### src/rtl/alu_issue.sv
`default_nettype none
// ----------------------------------------------------------------------------
// alu_issue : LC-3b operate-instruction issue/writeback stage for an external
//             combinational ALU (8x16 regfile, NZP codes, 2-cycle latency)
// Rev 1.0
// ----------------------------------------------------------------------------
module alu_issue #(
   parameter int         DATA_W   = 16,
   parameter logic [2:0] RESET_CC = 3'b010
) (
   input  logic              clk,
   input  logic              reset,
   input  logic              instValid,
   input  logic [15:0]       instData,
   output logic              instReady,
   output logic [2:0]        aluControl,
   output logic [DATA_W-1:0] aluA,
   output logic [DATA_W-1:0] aluB,
   input  logic [DATA_W-1:0] aluResult,
   output logic [2:0]        cc,
   output logic              done,
   output logic              illegal,
   input  logic [2:0]        dbgAddr,
   output logic [DATA_W-1:0] dbgData
);

   typedef enum logic [1:0] {
      IDLE   = 2'd0,
      EXEC   = 2'd1,
      RETIRE = 2'd2
   } state_t;

   state_t            state_q, state_d;
   logic [DATA_W-1:0] regs_q [8];
   logic [DATA_W-1:0] regs_d [8];
   logic [2:0]        ctrl_q, ctrl_d;
   logic [DATA_W-1:0] a_q, a_d;
   logic [DATA_W-1:0] b_q, b_d;
   logic [2:0]        dr_q, dr_d;
   logic [2:0]        cc_q, cc_d;
   logic              ill_q, ill_d;

   logic [3:0]        opcode;
   logic [DATA_W-1:0] imm_sext;
   logic [DATA_W-1:0] amt_zext;
   logic [DATA_W-1:0] sr1_val;
   logic [DATA_W-1:0] arith_b;
   logic              res_n;
   logic              res_z;
   logic [2:0]        res_nzp;

   assign opcode   = instData[15:12];
   assign imm_sext = {{(DATA_W-5){instData[4]}}, instData[4:0]};
   assign amt_zext = {{(DATA_W-4){1'b0}}, instData[3:0]};
   assign sr1_val  = regs_q[instData[8:6]];
   // bit 5 selects immediate vs. SR2 for ADD/AND/XOR
   assign arith_b  = instData[5] ? imm_sext : regs_q[instData[2:0]];

   assign res_n   = aluResult[DATA_W-1];
   assign res_z   = (aluResult == '0);
   assign res_nzp = {res_n, res_z, ~res_n & ~res_z};

   always_comb begin
      state_d   = state_q;
      regs_d    = regs_q;
      ctrl_d    = ctrl_q;
      a_d       = a_q;
      b_d       = b_q;
      dr_d      = dr_q;
      cc_d      = cc_q;
      ill_d     = ill_q;
      instReady = 1'b0;
      case (state_q)
         IDLE: begin
            instReady = 1'b1;
            if (instValid) begin
               dr_d    = instData[11:9];
               ill_d   = 1'b0;
               state_d = EXEC;
               case (opcode)
                  4'b0001: begin ctrl_d = 3'd0; a_d = sr1_val; b_d = arith_b; end
                  4'b0101: begin ctrl_d = 3'd1; a_d = sr1_val; b_d = arith_b; end
                  4'b1001: begin ctrl_d = 3'd2; a_d = sr1_val; b_d = arith_b; end
                  4'b1101: begin
                     a_d = sr1_val;
                     b_d = amt_zext;
                     // bit 4 = right shift, bit 5 = arithmetic (only meaningful for right)
                     if (!instData[4])     ctrl_d = 3'd3;
                     else if (instData[5]) ctrl_d = 3'd5;
                     else                  ctrl_d = 3'd4;
                  end
                  default: begin
                     ctrl_d  = 3'd6;
                     ill_d   = 1'b1;
                     state_d = RETIRE;
                  end
               endcase
            end
         end
         EXEC: begin
            regs_d[dr_q] = aluResult;
            cc_d         = res_nzp;
            state_d      = RETIRE;
         end
         RETIRE:  state_d = IDLE;
         default: state_d = IDLE;
      endcase
   end

   always_ff @(posedge clk or posedge reset) begin
      if (reset) begin
         state_q <= IDLE;
         for (int i = 0; i < 8; i++) regs_q[i] <= '0;
         ctrl_q  <= 3'd0;
         a_q     <= '0;
         b_q     <= '0;
         dr_q    <= 3'd0;
         cc_q    <= RESET_CC;
         ill_q   <= 1'b0;
      end else begin
         state_q <= state_d;
         for (int i = 0; i < 8; i++) regs_q[i] <= regs_d[i];
         ctrl_q  <= ctrl_d;
         a_q     <= a_d;
         b_q     <= b_d;
         dr_q    <= dr_d;
         cc_q    <= cc_d;
         ill_q   <= ill_d;
      end
   end

   assign aluControl = ctrl_q;
   assign aluA       = a_q;
   assign aluB       = b_q;
   assign cc         = cc_q;
   assign done       = (state_q == RETIRE) & ~ill_q;
   assign illegal    = (state_q == RETIRE) &  ill_q;
   assign dbgData    = regs_q[dbgAddr];

endmodule
`default_nettype wire
### config.mk
export PLATFORM = ihp-sg13g2
export DESIGN_NAME = alu_issue
export DESIGN_NICKNAME = d
export VERILOG_FILES = /design/src/rtl/alu_issue.sv
export SDC_FILE = /design/constraint.sdc
export NUM_CORES = 1
export LEC_CHECK = 0
export BUFFER_PORTS_ARGS = -buffer_cell sg13g2_buf_2
export CORE_AREA = 18 18 199 202
export DETAILED_ROUTE_END_ITERATION = 12
export DIE_AREA = 0 0 217 220
export GPL_TIMING_DRIVEN = 0
export PLACE_DENSITY = 0.72
export SLEW_MARGIN = 20
export SYNTH_ARGS = -nofsm -noshare
export SYNTH_HDL_FRONTEND = slang
export SYNTH_SLANG_ARGS = --single-unit
### constraint.sdc
create_clock -name clk -period 10.2 [get_ports clk]
set_clock_uncertainty 0.1 [all_clocks]
set_input_delay 2.04 -clock clk [delete_from_list [all_inputs] [get_ports clk]]
set_output_delay 2.04 -clock clk [all_outputs]
set_load 0.005 [all_outputs]
==> results.sh, run 1 <==
export IMPL_regToRegEndpoint="regs_q[117]"
export IMPL_yosysWarningCount=1
export IMPL_fin_nets=925
export IMPL_critical_path_slowest_cell="sg13g2_buf_1"
export IMPL_num_vias=6916
export IMPL_taps=0
export IMPL_synthTopCellsByArea="sg13g2_dfrbpq_1 48%, sg13g2_mux4_1 21%, sg13g2_mux2_1 17%"
export IMPL_regToRegStartpoint="state_q[0]"
export IMPL_drcViolationCount=0
export IMPL_path_class="in -> out"
export IMPL_post_synth_cell_area_avg_um2=25.6
export IMPL_port_buffers=69
export IMPL_cpLargestDelayFamily="buffers and inverters"
export IMPL_ctsLongestPathBuffers=3
export IMPL_whs_ns=0.183
export IMPL_endpoint="dbgData[13]"
export IMPL_worstSetupStartpointType="primary input"
export IMPL_initial_antenna_violation_count=0
export IMPL_most_used_flip_flop_cell_after_synthesis="sg13g2_dfrbpq_1"
export IMPL_critical_path_depth=6
export IMPL_tns_ns=0
export IMPL_cts_sinks=172
export IMPL_critPathRequiredTime_ns=8.06
export IMPL_peakVddDrop_mv=1.80
export IMPL_hold_path_class="reg -> reg"
export IMPL_crit_path_cell_trace="buf_2, buf_2, buf_1, mux4_1, mux2_1, buf_2"
export IMPL_worst_endpoint_arrival_ns=3.33
export IMPL_netlist_instances=680
export IMPL_vias_per_cell=7.71
export IMPL_crit_buf_inv=4
export IMPL_global_route_overflow_total=0
export IMPL_cts_buffers=49
export IMPL_first_pass_grt_wire_length_um=59700
export IMPL_timing_max_cap_violations=0
export IMPL_yosys_cell_count_top_type="sg13g2_dfrbpq_1"
export IMPL_placement_rows=48
export IMPL_slowest_delay_ns=0.42
export IMPL_dp_final_hpwl_um=30700
export IMPL_max_slew_margin_rel_pct=78.1
export IMPL_crit_top_cell="sg13g2_buf_2"
export IMPL_die_area_um2=47700
export IMPL_worst_setup_hold_path_clk_slew_ns=0.02
export IMPL_drt_iter0_drc=529
export IMPL_timing_critical_path_to_type="output pin"
export IMPL_routed_wirelength_um=40700
export IMPL_grt_max_degree=17
export IMPL_rsz0062_at_grt="false"
export IMPL_worstMarginPinSlew_ns=0.549
export IMPL_postLayoutCoreUtil_pct=61.7
export IMPL_die_height_um=220
export IMPL_cts_tree="built"
export IMPL_worstRegToRegCells=9
export IMPL_synth_top_area_cell="sg13g2_dfrbpq_1"
export IMPL_slew_viol_final=0
export IMPL_post_route_period_util_pct=53.6
export IMPL_cts_htree_levels=5
export IMPL_critical_path_max_fanout=8
export IMPL_synth_largest_type_area_fraction_pct=48.5
export IMPL_die_w_um=217
export IMPL_synth_cell_area_um2=17400
export IMPL_route_antenna_remaining_nets=0
export IMPL_synth_lib_cells_used_distinct=23
export IMPL_fin_crit_ns=5.47
export IMPL_seq_area_frac_synth_pct=48.5
export IMPL_post_route_cells_drive_above_1_share_pct=18.2
export IMPL_max_freq_mhz=183
export IMPL_status="finished, violations left"
export IMPL_syn_num_nets=718
export IMPL_syn2layout_area_growth_pct=16.3
export IMPL_setup_violations_final=0
export IMPL_post_synth_most_frequent_cells="172 x sg13g2_dfrbpq_1, 166 x sg13g2_mux2_1, 95 x sg13g2_mux4_1, 36 x sg13g2_buf_1"
export IMPL_ctsRootBufferMaster="sg13g2_buf_8"
export IMPL_wire_per_inst_um=45.4
export IMPL_count_of_antenna_diodes_in_the_layout=0
export IMPL_synth_register_bits=172
export IMPL_number_of_max_fanout_violations_in_the_final_report=1
export IMPL_regToRegSetupSlack_ns=8.33
export IMPL_violations="max-fanout violations"
export IMPL_start_util_pct=53.1
export IMPL_worstSkewPairLatency_ns=0.38
export IMPL_start_point_of_the_critical_path="dbgAddr[0]"
export IMPL_post_cts_setup_buffer_count=0
export IMPL_grt_pass1_vias=7308
export IMPL_final_cell_count_no_fill=897
export IMPL_dr_pass1_iters=7
export IMPL_total_instance_count_after_detailed_placement=836
export IMPL_ctsResizeCount=0
export IMPL_power_density_nw_per_um2=115
export IMPL_io_pin_count=95
export IMPL_cts_hold_fix_buffers=0
export IMPL_design_core_area_um2=32700
export IMPL_groute_usage_overall_pct=11.3
export IMPL_gp_congestion=0.524
export IMPL_hold_violations=0
export IMPL_static_leakage_power_nw=945
## worst register-to-register path, stage by stage (launching register included)
cell	delay (ns)
sg13g2_dfrbpq_1	0.19
sg13g2_buf_8	0.08
sg13g2_nand2b_1	0.06
sg13g2_buf_4	0.08
sg13g2_buf_1	0.13
sg13g2_nor4_1	0.16
sg13g2_buf_2	0.24
sg13g2_buf_8	0.13
sg13g2_buf_1	0.33
sg13g2_mux2_1	0.25
## per-layer routing
metal   vias up  track usage (%)  routed length [um]  share of wire, %
Metal2     3485             27.5               20300                50
Metal5        -                0                   0                 0
Metal1     3231                -                   -                 -
Metal4        0            0.429                1480               3.6
Metal3      200             18.4               19000                47
## kinds of logic after synthesis
kind of cell	Yosys count	share of synthesized area, %
muxes	261	38.1
DFF	172	48.5
and+or+nand+nor	94	4.51
buffers and inverters	89	5.44
AOI/OAI and AO/OA	64	3.46
## worst min-delay path by stage
stage	start	endpoint	cells after the start
final	aluB[6]	aluB[6]	2
after global routing	aluA[2]	aluA[2]	2
after CTS	aluA[2]	aluA[2]	2
after detailed placement	aluA[2]	aluA[2]	2
after global placement	aluA[15]	aluA[15]	2
after floorplan	state_q[1]	state_q[1]	1
## through the flow
stage	area (um2)	setup slack (ns)	total power [mW]
floorplan	17400	4.93	1.49
global placement	18000	3.88	1.61
detailed placement	18600	4.71	1.63
CTS	20200	4.71	2.32
global route	20200	4.66	2.39
finish	20200	4.73	2.32
## power breakdown
part | switching, mW | internal [mW] | total, mW
combinational | 0.137 | 0.241 | 0.378
clock | 0.226 | 0.469 | 0.696
sequential | 0.102 | 1.15 | 1.25
## cell type report
type | instances | area, um2
multi-input combinational | 419 | 8020
clock buffer | 49 | 1500
sequential | 172 | 8430
buffer | 78 | 885
fill | 1510 | 12500
inverter | 11 | 59.9
timing repair buffer | 156 | 1260
clock inverter | 12 | 65.3
## state kept, by name (all words and copies together) (netlist names)
register and count:
aluA 16, aluControl 3, aluB 16, state_q 2, cc 3, regs_q 128, dr_q 3, ill_q 1
## layout by cell type, fill, tap and decap left out
cell type,instances
sg13g2_nor3_2,1
sg13g2_a22oi_1,4
sg13g2_mux4_1,95
sg13g2_mux2_1,166
sg13g2_nor4_1,5
sg13g2_nor2_2,1
sg13g2_buf_16,16
sg13g2_nand3_1,2
sg13g2_nand2_1,34
sg13g2_nor2b_1,16
sg13g2_a21o_1,4
sg13g2_o21ai_1,34
sg13g2_buf_2,88
sg13g2_inv_1,23
sg13g2_a21oi_1,22
sg13g2_buf_1,123
sg13g2_buf_4,10
sg13g2_buf_8,46
sg13g2_dfrbpq_1,172
sg13g2_nand2b_1,5
sg13g2_nor2_1,19
sg13g2_nor3_1,8
sg13g2_nand4_1,2
sg13g2_nand2b_2,1
Note: power is estimated with default switching activity, not from simulation.
==> run 2, diff against run 1 <==
--- a/config.mk
+++ b/config.mk
@@ -5,12 +5,13 @@
 export SDC_FILE = /design/constraint.sdc
 export NUM_CORES = 1
 export LEC_CHECK = 0
+export ABC_AREA = 1
 export BUFFER_PORTS_ARGS = -buffer_cell sg13g2_buf_2
-export CORE_AREA = 18 18 199 202
+export CORE_AREA = 18 18 206 209
 export DETAILED_ROUTE_END_ITERATION = 12
-export DIE_AREA = 0 0 217 220
+export DIE_AREA = 0 0 224 227
 export GPL_TIMING_DRIVEN = 0
-export PLACE_DENSITY = 0.72
+export PLACE_DENSITY = 0.71
 export SLEW_MARGIN = 20
 export SYNTH_ARGS = -nofsm -noshare
 export SYNTH_HDL_FRONTEND = slang
==> constraint.sdc (replaced) <==
create_clock -name clk -period 5.3 [get_ports clk]
set_clock_uncertainty 0.1 [all_clocks]
set_input_delay 1.06 -clock clk [delete_from_list [all_inputs] [get_ports clk]]
set_output_delay 1.06 -clock clk [all_outputs]
set_load 0.005 [all_outputs]
==> run 2 against run 1 <==
The run still ends with max-fanout violations unresolved; register-to-register slack worse by 4.8 ns; routed wire length increased by 47%; clock-buffer cell count is the same; die area increased by 6.5%; hold slack improved by 0.0064 ns; core utilization rose by 0.63 points; critical path type unchanged; largest cell class is now multi-input gates.
==> results.sh, run 2 <==
export IMPL_crit_path_cell_trace="buf_2, buf_2, buf_1, buf_2, buf_1, o21ai_1, a22oi_1, buf_2"
export IMPL_synth_cell_area_um2=18900
export IMPL_layout_filler_cells=1938
export IMPL_yosysWarningCount=1
export IMPL_initial_antenna_violation_count=0
export IMPL_swShare_pct=26.3
export IMPL_cts_tree="built"
export IMPL_post_synth_cell_area_avg_um2=13.5
export IMPL_slew_viol_final=0
export IMPL_final_cell_count_no_fill=1673
export IMPL_crit_buf_inv=6
export IMPL_grt_pass1_vias=11200
export IMPL_design_core_area_um2=35500
export IMPL_port_buffers=85
export IMPL_setup_violations_final=0
export IMPL_ctsResizeCount=0
export IMPL_most_common_layout_cells="366 x sg13g2_nand2_1, 227 x sg13g2_o21ai_1, 172 x sg13g2_dfrbpq_1, 154 x sg13g2_a21oi_1, 153 x sg13g2_buf_1"
export IMPL_route_antenna_remaining_nets=0
export IMPL_syn_num_nets=1437
export IMPL_first_pass_grt_wire_length_um=86700
export IMPL_fin_crit_ns=3.53
export IMPL_peakVddDrop_mv=6.21
export IMPL_yosys_cell_count_top_type="sg13g2_nand2_1"
export IMPL_ctsLongestPathBuffers=3
export IMPL_synthTopCellsByArea="sg13g2_dfrbpq_1 45%, sg13g2_nand2_1 14%, sg13g2_o21ai_1 11%"
export IMPL_crit_top_cell="sg13g2_buf_2"
export IMPL_drcViolationCount=0
export IMPL_cts_sinks=172
export IMPL_postLayoutCoreUtil_pct=62.4
export IMPL_worstSkewPairLatency_ns=0.38
export IMPL_synth_lib_cells_used_distinct=23
export IMPL_worstMarginPinSlew_ns=0.357
export IMPL_groute_usage_overall_pct=15.4
export IMPL_share_seq_of_total_power_pct=52.7
export IMPL_wire_per_inst_um=35.8
export IMPL_critical_path_slowest_cell="sg13g2_buf_1"
export IMPL_total_instance_count_after_detailed_placement=1612
export IMPL_cts_buffers=49
export IMPL_static_leakage_power_nw=970
export IMPL_routed_wirelength_um=60000
export IMPL_timing_critical_path_to_type="output pin"
export IMPL_worstSetupStartpointType="primary input"
export IMPL_worst_endpoint_arrival_ns=2.37
export IMPL_post_route_worst_setup_slack_ns=1.77
export IMPL_post_route_cells_drive_above_1_share_pct=14.2
export IMPL_dr_pass1_iters=5
export IMPL_die_area_um2=50800
export IMPL_die_w_um=224
export IMPL_max_flop_register="regs_q"
export IMPL_post_route_period_util_pct=66.5
export IMPL_grt_max_degree=17
export IMPL_post_synth_most_frequent_cells="366 x sg13g2_nand2_1, 227 x sg13g2_o21ai_1, 172 x sg13g2_dfrbpq_1, 154 x sg13g2_a21oi_1, 133 x sg13g2_nand3_1"
export IMPL_count_of_antenna_diodes_in_the_layout=0
export IMPL_max_slew_margin_rel_pct=85.7
export IMPL_p_int_mw=3.54
export IMPL_slowest_delay_ns=0.28
export IMPL_dp_final_hpwl_um=47700
export IMPL_timing_max_cap_violations=0
export IMPL_whs_ns=0.189
export IMPL_cpLargestDelayFamily="buffers and inverters"
export IMPL_cts_hold_fix_buffers=0
export IMPL_comb_power_share_pct=19.2
export IMPL_synth_top_area_cell="sg13g2_dfrbpq_1"
export IMPL_path_class="in -> out"
export IMPL_synth_largest_type_area_fraction_pct=44.7
export IMPL_netlist_instances=1399
export IMPL_global_route_overflow_total=0
export IMPL_cts_htree_levels=5
export IMPL_die_height_um=227
export IMPL_taps=0
export IMPL_max_freq_mhz=284
export IMPL_synth_register_bits=172
export IMPL_clock_power_share_pct=28.0
export IMPL_most_used_flip_flop_cell_after_synthesis="sg13g2_dfrbpq_1"
export IMPL_gp_congestion=0.579
export IMPL_dpl_worst_slack_ns=1.82
export IMPL_mostFrequentLayoutCell="sg13g2_nand2_1"
export IMPL_io_pin_count=95
export IMPL_post_cts_setup_buffer_count=0
export IMPL_number_of_max_fanout_violations_in_the_final_report=1
export IMPL_worst_setup_hold_path_clk_slew_ns=0.03
export IMPL_rsz0062_at_grt="false"
export IMPL_hold_violations=0
export IMPL_placement_rows=50
export IMPL_ctsRootBufferMaster="sg13g2_buf_8"
export IMPL_seq_area_frac_synth_pct=44.7
export IMPL_critical_path_max_fanout=8
export IMPL_total_switching_power_mw=1.27
export IMPL_drt_iter0_drc=1312
export IMPL_syn2layout_area_growth_pct=17.3
export IMPL_violations="max-fanout violations"
export IMPL_hold_path_class="reg -> reg"
export IMPL_num_vias=11700
export IMPL_start_util_pct=53.1
export IMPL_largest_register_ffs=128
export IMPL_fin_nets=1701
export IMPL_status="finished, violations left"
export IMPL_vias_per_cell=6.97
export IMPL_critPathRequiredTime_ns=4.14
export IMPL_power_density_nw_per_um2=217
## run 2: per-stage QoR
step	cell area, um2	power [mW]	setup TNS (ns)
floorplan	18900	3.04	0
global placement	19600	3.40	-20.15
detailed placement	20600	3.42	0
CTS	22100	4.77	0
global route	22100	4.99	0
finish	22100	4.81	0
## run 2: final timing paths
check                               to  slack (ns)       start  cells past startpoint
setup reg to reg              aluA[10]        3.51  state_q[0]                      9
min in group asynchronous   regs_q[80]        1.23       reset                      4
max in group asynchronous  regs_q[125]        3.25       reset                      6
hold / removal                 aluB[7]        0.19     aluB[7]                      2
hold reg to reg                aluB[7]        0.19     aluB[7]                      2
setup / recovery           dbgData[13]        1.77  dbgAddr[2]                      8
## run 2: tightest hold or removal path: cells and delay by family, from the launching register on
family / cells / cell delay (ns)
flops: 1 / 0.17
simple gates: 2 / 0.08
## run 2: cell type report
| type | instances | area [um2] | share of cell area (%) |
|---|---|---|---|
| multi-input combinational | 998 | 8440 | 38.1 |
| sequential | 172 | 8430 | 38.1 |
| timing repair buffer | 213 | 1700 | 7.69 |
| clock buffer | 49 | 1500 | 6.80 |
| buffer | 109 | 1310 | 5.91 |
| inverter | 120 | 682 | 3.08 |
| clock inverter | 12 | 65.3 | 0.295 |
## run 2: logic make-up (layout without fill, tap and decap cells)
group | after synthesis | count (layout) | synth area share (%)
simple gates | 580 | 580 | 24.2
compound gates | 416 | 416 | 20.4
buf+inv | 229 | 503 | 10.6
flops | 172 | 172 | 44.7
mux | 2 | 2 | 0.193
## run 2: power by group through the flow
stage | Clock (mW) | Sequential, mW | Combinational, mW
floorplan | 0 | 2.45 | 0.586
global placement | 0 | 2.55 | 0.846
detailed placement | 0 | 2.53 | 0.891
CTS | 1.35 | 2.52 | 0.897
global route | 1.41 | 2.56 | 1.02
finish | 1.35 | 2.53 | 0.924
## run 2: layer usage
metal / wire (um) / part of all wire [%] / GRT usage (%) / vias to the layer above
Metal5: 1100 / 1.8 / 0.499 / -
Metal4: 7880 / 13 / 2.77 / 87
Metal3: 26700 / 45 / 24.9 / 918
Metal2: 24300 / 40 / 35.0 / 5343
Metal1: - / - / - / 5314
==> run 3, diff against run 2 <==
--- a/config.mk
+++ b/config.mk
@@ -11,7 +11,7 @@
 export DETAILED_ROUTE_END_ITERATION = 12
 export DIE_AREA = 0 0 224 227
 export GPL_TIMING_DRIVEN = 0
-export PLACE_DENSITY = 0.71
+export PLACE_DENSITY = 0.74
 export SLEW_MARGIN = 20
 export SYNTH_ARGS = -nofsm -noshare
 export SYNTH_HDL_FRONTEND = slang
==> constraint.sdc (replaced) <==
create_clock -name clk -period 3 [get_ports clk]
set_clock_uncertainty 0.1 [all_clocks]
set_input_delay 0.6 -clock clk [delete_from_list [all_inputs] [get_ports clk]]
set_output_delay 0.6 -clock clk [all_outputs]
set_load 0.005 [all_outputs]
==> run 3 against run 2 <==
The run still ends with max-fanout violations unresolved; clock-buffer cell count unchanged; sequential share of layout area about the same; global-route usage down 0.90 points; register-to-register slack worse by 2.3 ns; clock power up 78%; sequential power up 79%; combinational power up 81%; hold slack about the same; critical path depth unchanged; non-clock buffer count unchanged; design area about the same; largest cell class unchanged; largest power group unchanged; highest routed layer unchanged.
==> results.sh, run 3 (synthesized netlist as in run 2, its figures left out) <==
export IMPL_wire_per_inst_um=34.1
export IMPL_hold_violations=0
export IMPL_syn2layout_area_growth_pct=17.4
export IMPL_crit_path_cell_trace="buf_1, buf_2, buf_1, buf_2, buf_1, a22oi_1, a22oi_1, buf_2"
export IMPL_cts_htree_levels=5
export IMPL_setup_violations_final=0
export IMPL_max_slew_margin_rel_pct=87.2
export IMPL_final_cell_count_no_fill=1673
export IMPL_dp_final_hpwl_um=46300
export IMPL_rsz0062_at_grt="false"
export IMPL_drcViolationCount=0
export IMPL_first_pass_grt_wire_length_um=82600
export IMPL_hold_path_class="reg -> reg"
export IMPL_cts_tree="built"
export IMPL_share_seq_of_total_power_pct=52.7
export IMPL_cts_hold_fix_buffers=0
export IMPL_static_leakage_power_nw=973
export IMPL_post_route_cells_drive_above_1_share_pct=14.2
export IMPL_post_route_worst_setup_slack_ns=0.452
export IMPL_num_vias=11600
export IMPL_die_w_um=224
export IMPL_grt_pass1_vias=11000
export IMPL_number_of_max_fanout_violations_in_the_final_report=1
export IMPL_comb_power_share_pct=19.4
export IMPL_total_switching_power_mw=2.36
export IMPL_dpl_worst_slack_ns=0.526
export IMPL_vias_per_cell=6.91
export IMPL_start_point_of_the_critical_path="dbgAddr[0]"
export IMPL_critical_path_slowest_cell="sg13g2_buf_1"
export IMPL_fin_nets=1701
export IMPL_regToRegEndpoint="aluA[14]"
export IMPL_taps=0
export IMPL_violations="max-fanout violations"
export IMPL_max_flop_register="regs_q"
export IMPL_ctsLongestPathBuffers=3
export IMPL_worstMarginPinSlew_ns=0.320
export IMPL_worstSetupStartpointType="primary input"
export IMPL_critical_path_max_fanout=8
export IMPL_p_int_mw=6.25
export IMPL_dr_pass1_iters=6
export IMPL_global_route_overflow_total=0
export IMPL_fin_crit_ns=2.55
export IMPL_peakVddDrop_mv=16.0
export IMPL_critPathRequiredTime_ns=2.30
export IMPL_cts_sinks=172
export IMPL_cts_buffers=49
export IMPL_slowest_delay_ns=0.21
export IMPL_start_util_pct=53.1
export IMPL_ctsResizeCount=0
export IMPL_cpLargestDelayFamily="buffers and inverters"
export IMPL_total_instance_count_after_detailed_placement=1611
export IMPL_largest_register_ffs=128
export IMPL_endpoint="dbgData[12]"
export IMPL_drt_iter0_drc=1134
export IMPL_port_buffers=85
export IMPL_post_cts_setup_buffer_count=0
export IMPL_io_pin_count=95
export IMPL_initial_antenna_violation_count=0
export IMPL_max_freq_mhz=392
export IMPL_design_core_area_um2=35500
export IMPL_regToRegSetupSlack_ns=1.24
export IMPL_ctsRootBufferMaster="sg13g2_buf_8"
export IMPL_clock_power_share_pct=27.9
export IMPL_status="finished, violations left"
export IMPL_groute_usage_overall_pct=14.5
export IMPL_worstRegToRegCells=9
export IMPL_count_of_antenna_diodes_in_the_layout=0
export IMPL_crit_buf_inv=6
export IMPL_placement_rows=50
export IMPL_die_height_um=227
export IMPL_power_density_nw_per_um2=389
export IMPL_path_class="in -> out"
export IMPL_gp_congestion=0.599
export IMPL_worst_endpoint_arrival_ns=1.85
export IMPL_critical_path_depth=8
export IMPL_swShare_pct=27.4
export IMPL_routed_wirelength_um=57000
export IMPL_timing_critical_path_to_type="output pin"
export IMPL_mostFrequentLayoutCell="sg13g2_nand2_1"
export IMPL_worst_setup_hold_path_clk_slew_ns=0.03
export IMPL_timing_max_cap_violations=0
export IMPL_worstSkewPairLatency_ns=0.38
export IMPL_post_route_period_util_pct=84.9
export IMPL_layout_filler_cells=1899
export IMPL_die_area_um2=50800
export IMPL_most_common_layout_cells="366 x sg13g2_nand2_1, 227 x sg13g2_o21ai_1, 172 x sg13g2_dfrbpq_1, 154 x sg13g2_a21oi_1, 153 x sg13g2_buf_1"
export IMPL_grt_max_degree=17
export IMPL_route_antenna_remaining_nets=0
export IMPL_regToRegStartpoint="state_q[0]"
export IMPL_slew_viol_final=0
==> run 3: changes by cell type in the layout (fill, tap and decap cells not counted) <==
cell,previous run,this run
sg13g2_inv_1,126,125
sg13g2_inv_2,3,4
==> run 3: stage by stage <==
stage,area [um2],util (%),TNS [ns],hold slack [ns],power [mW]
after detailed placement,20500,57.9,0,0.180,6.12
after global placement,19600,55.3,-1.50,0.178,6.03
final,22100,62.4,0,0.189,8.61
after global routing,22100,62.4,0,0.203,8.89
after CTS,22100,62.3,0,0.189,8.51
after floorplan,18900,-,0,0.167,5.35
==> run 3: power by group through the flow <==
stage,sequential (mW),clock [mW],combinational [mW]
3_5_place_dp,4.52,0,1.60
2_1_floorplan,4.31,0,1.04
6_report,4.53,2.40,1.67
3_3_place_gp,4.52,0,1.51
4_1_cts,4.50,2.38,1.62
5_1_grt,4.58,2.49,1.83
==> run 3: how the worst min path moves through the flow <==
| stage | from | endpoint | cells after the start |
|---|---|---|---|
| 2_1_floorplan | regs_q[30] | regs_q[30] | 2 |
| 3_3_place_gp | regs_q[30] | regs_q[30] | 2 |
| 3_5_place_dp | regs_q[51] | regs_q[51] | 2 |
| 4_1_cts | regs_q[19] | regs_q[19] | 2 |
| 5_1_grt | regs_q[96] | regs_q[96] | 2 |
| 6_report | aluA[5] | aluA[5] | 2 |
==> run 3: area by class of cell <==
cell class              instances  area [um2]  area share [%]
inverters                     120         684            3.09
clock inverters                12        65.3           0.295
repair buffers                213        1700            7.68
flip-flops and latches        172        8430            38.1
plain buffers                 109        1310            5.91
clock buffers                  49        1500            6.80
multi-input cells             998        8440            38.1
==> run 3: worst reg2reg max path, stage by stage, from the launching register on <==
cell	delay [ns]
sg13g2_dfrbpq_1	0.21
sg13g2_nor2_2	0.09
sg13g2_nand2_2	0.06
sg13g2_buf_8	0.08
sg13g2_buf_1	0.20
sg13g2_nor2_2	0.30
sg13g2_buf_8	0.16
sg13g2_buf_1	0.20
sg13g2_nand3_1	0.18
sg13g2_nand2_1	0.05
==> run 3: metal layers <==
layer	vias up	wire [um]	GRT usage, %
Metal5	-	690	0.00675
Metal4	95	7170	2.58
Metal3	890	25000	23.0
Metal2	5255	24100	34.1
Metal1	5326	-	-
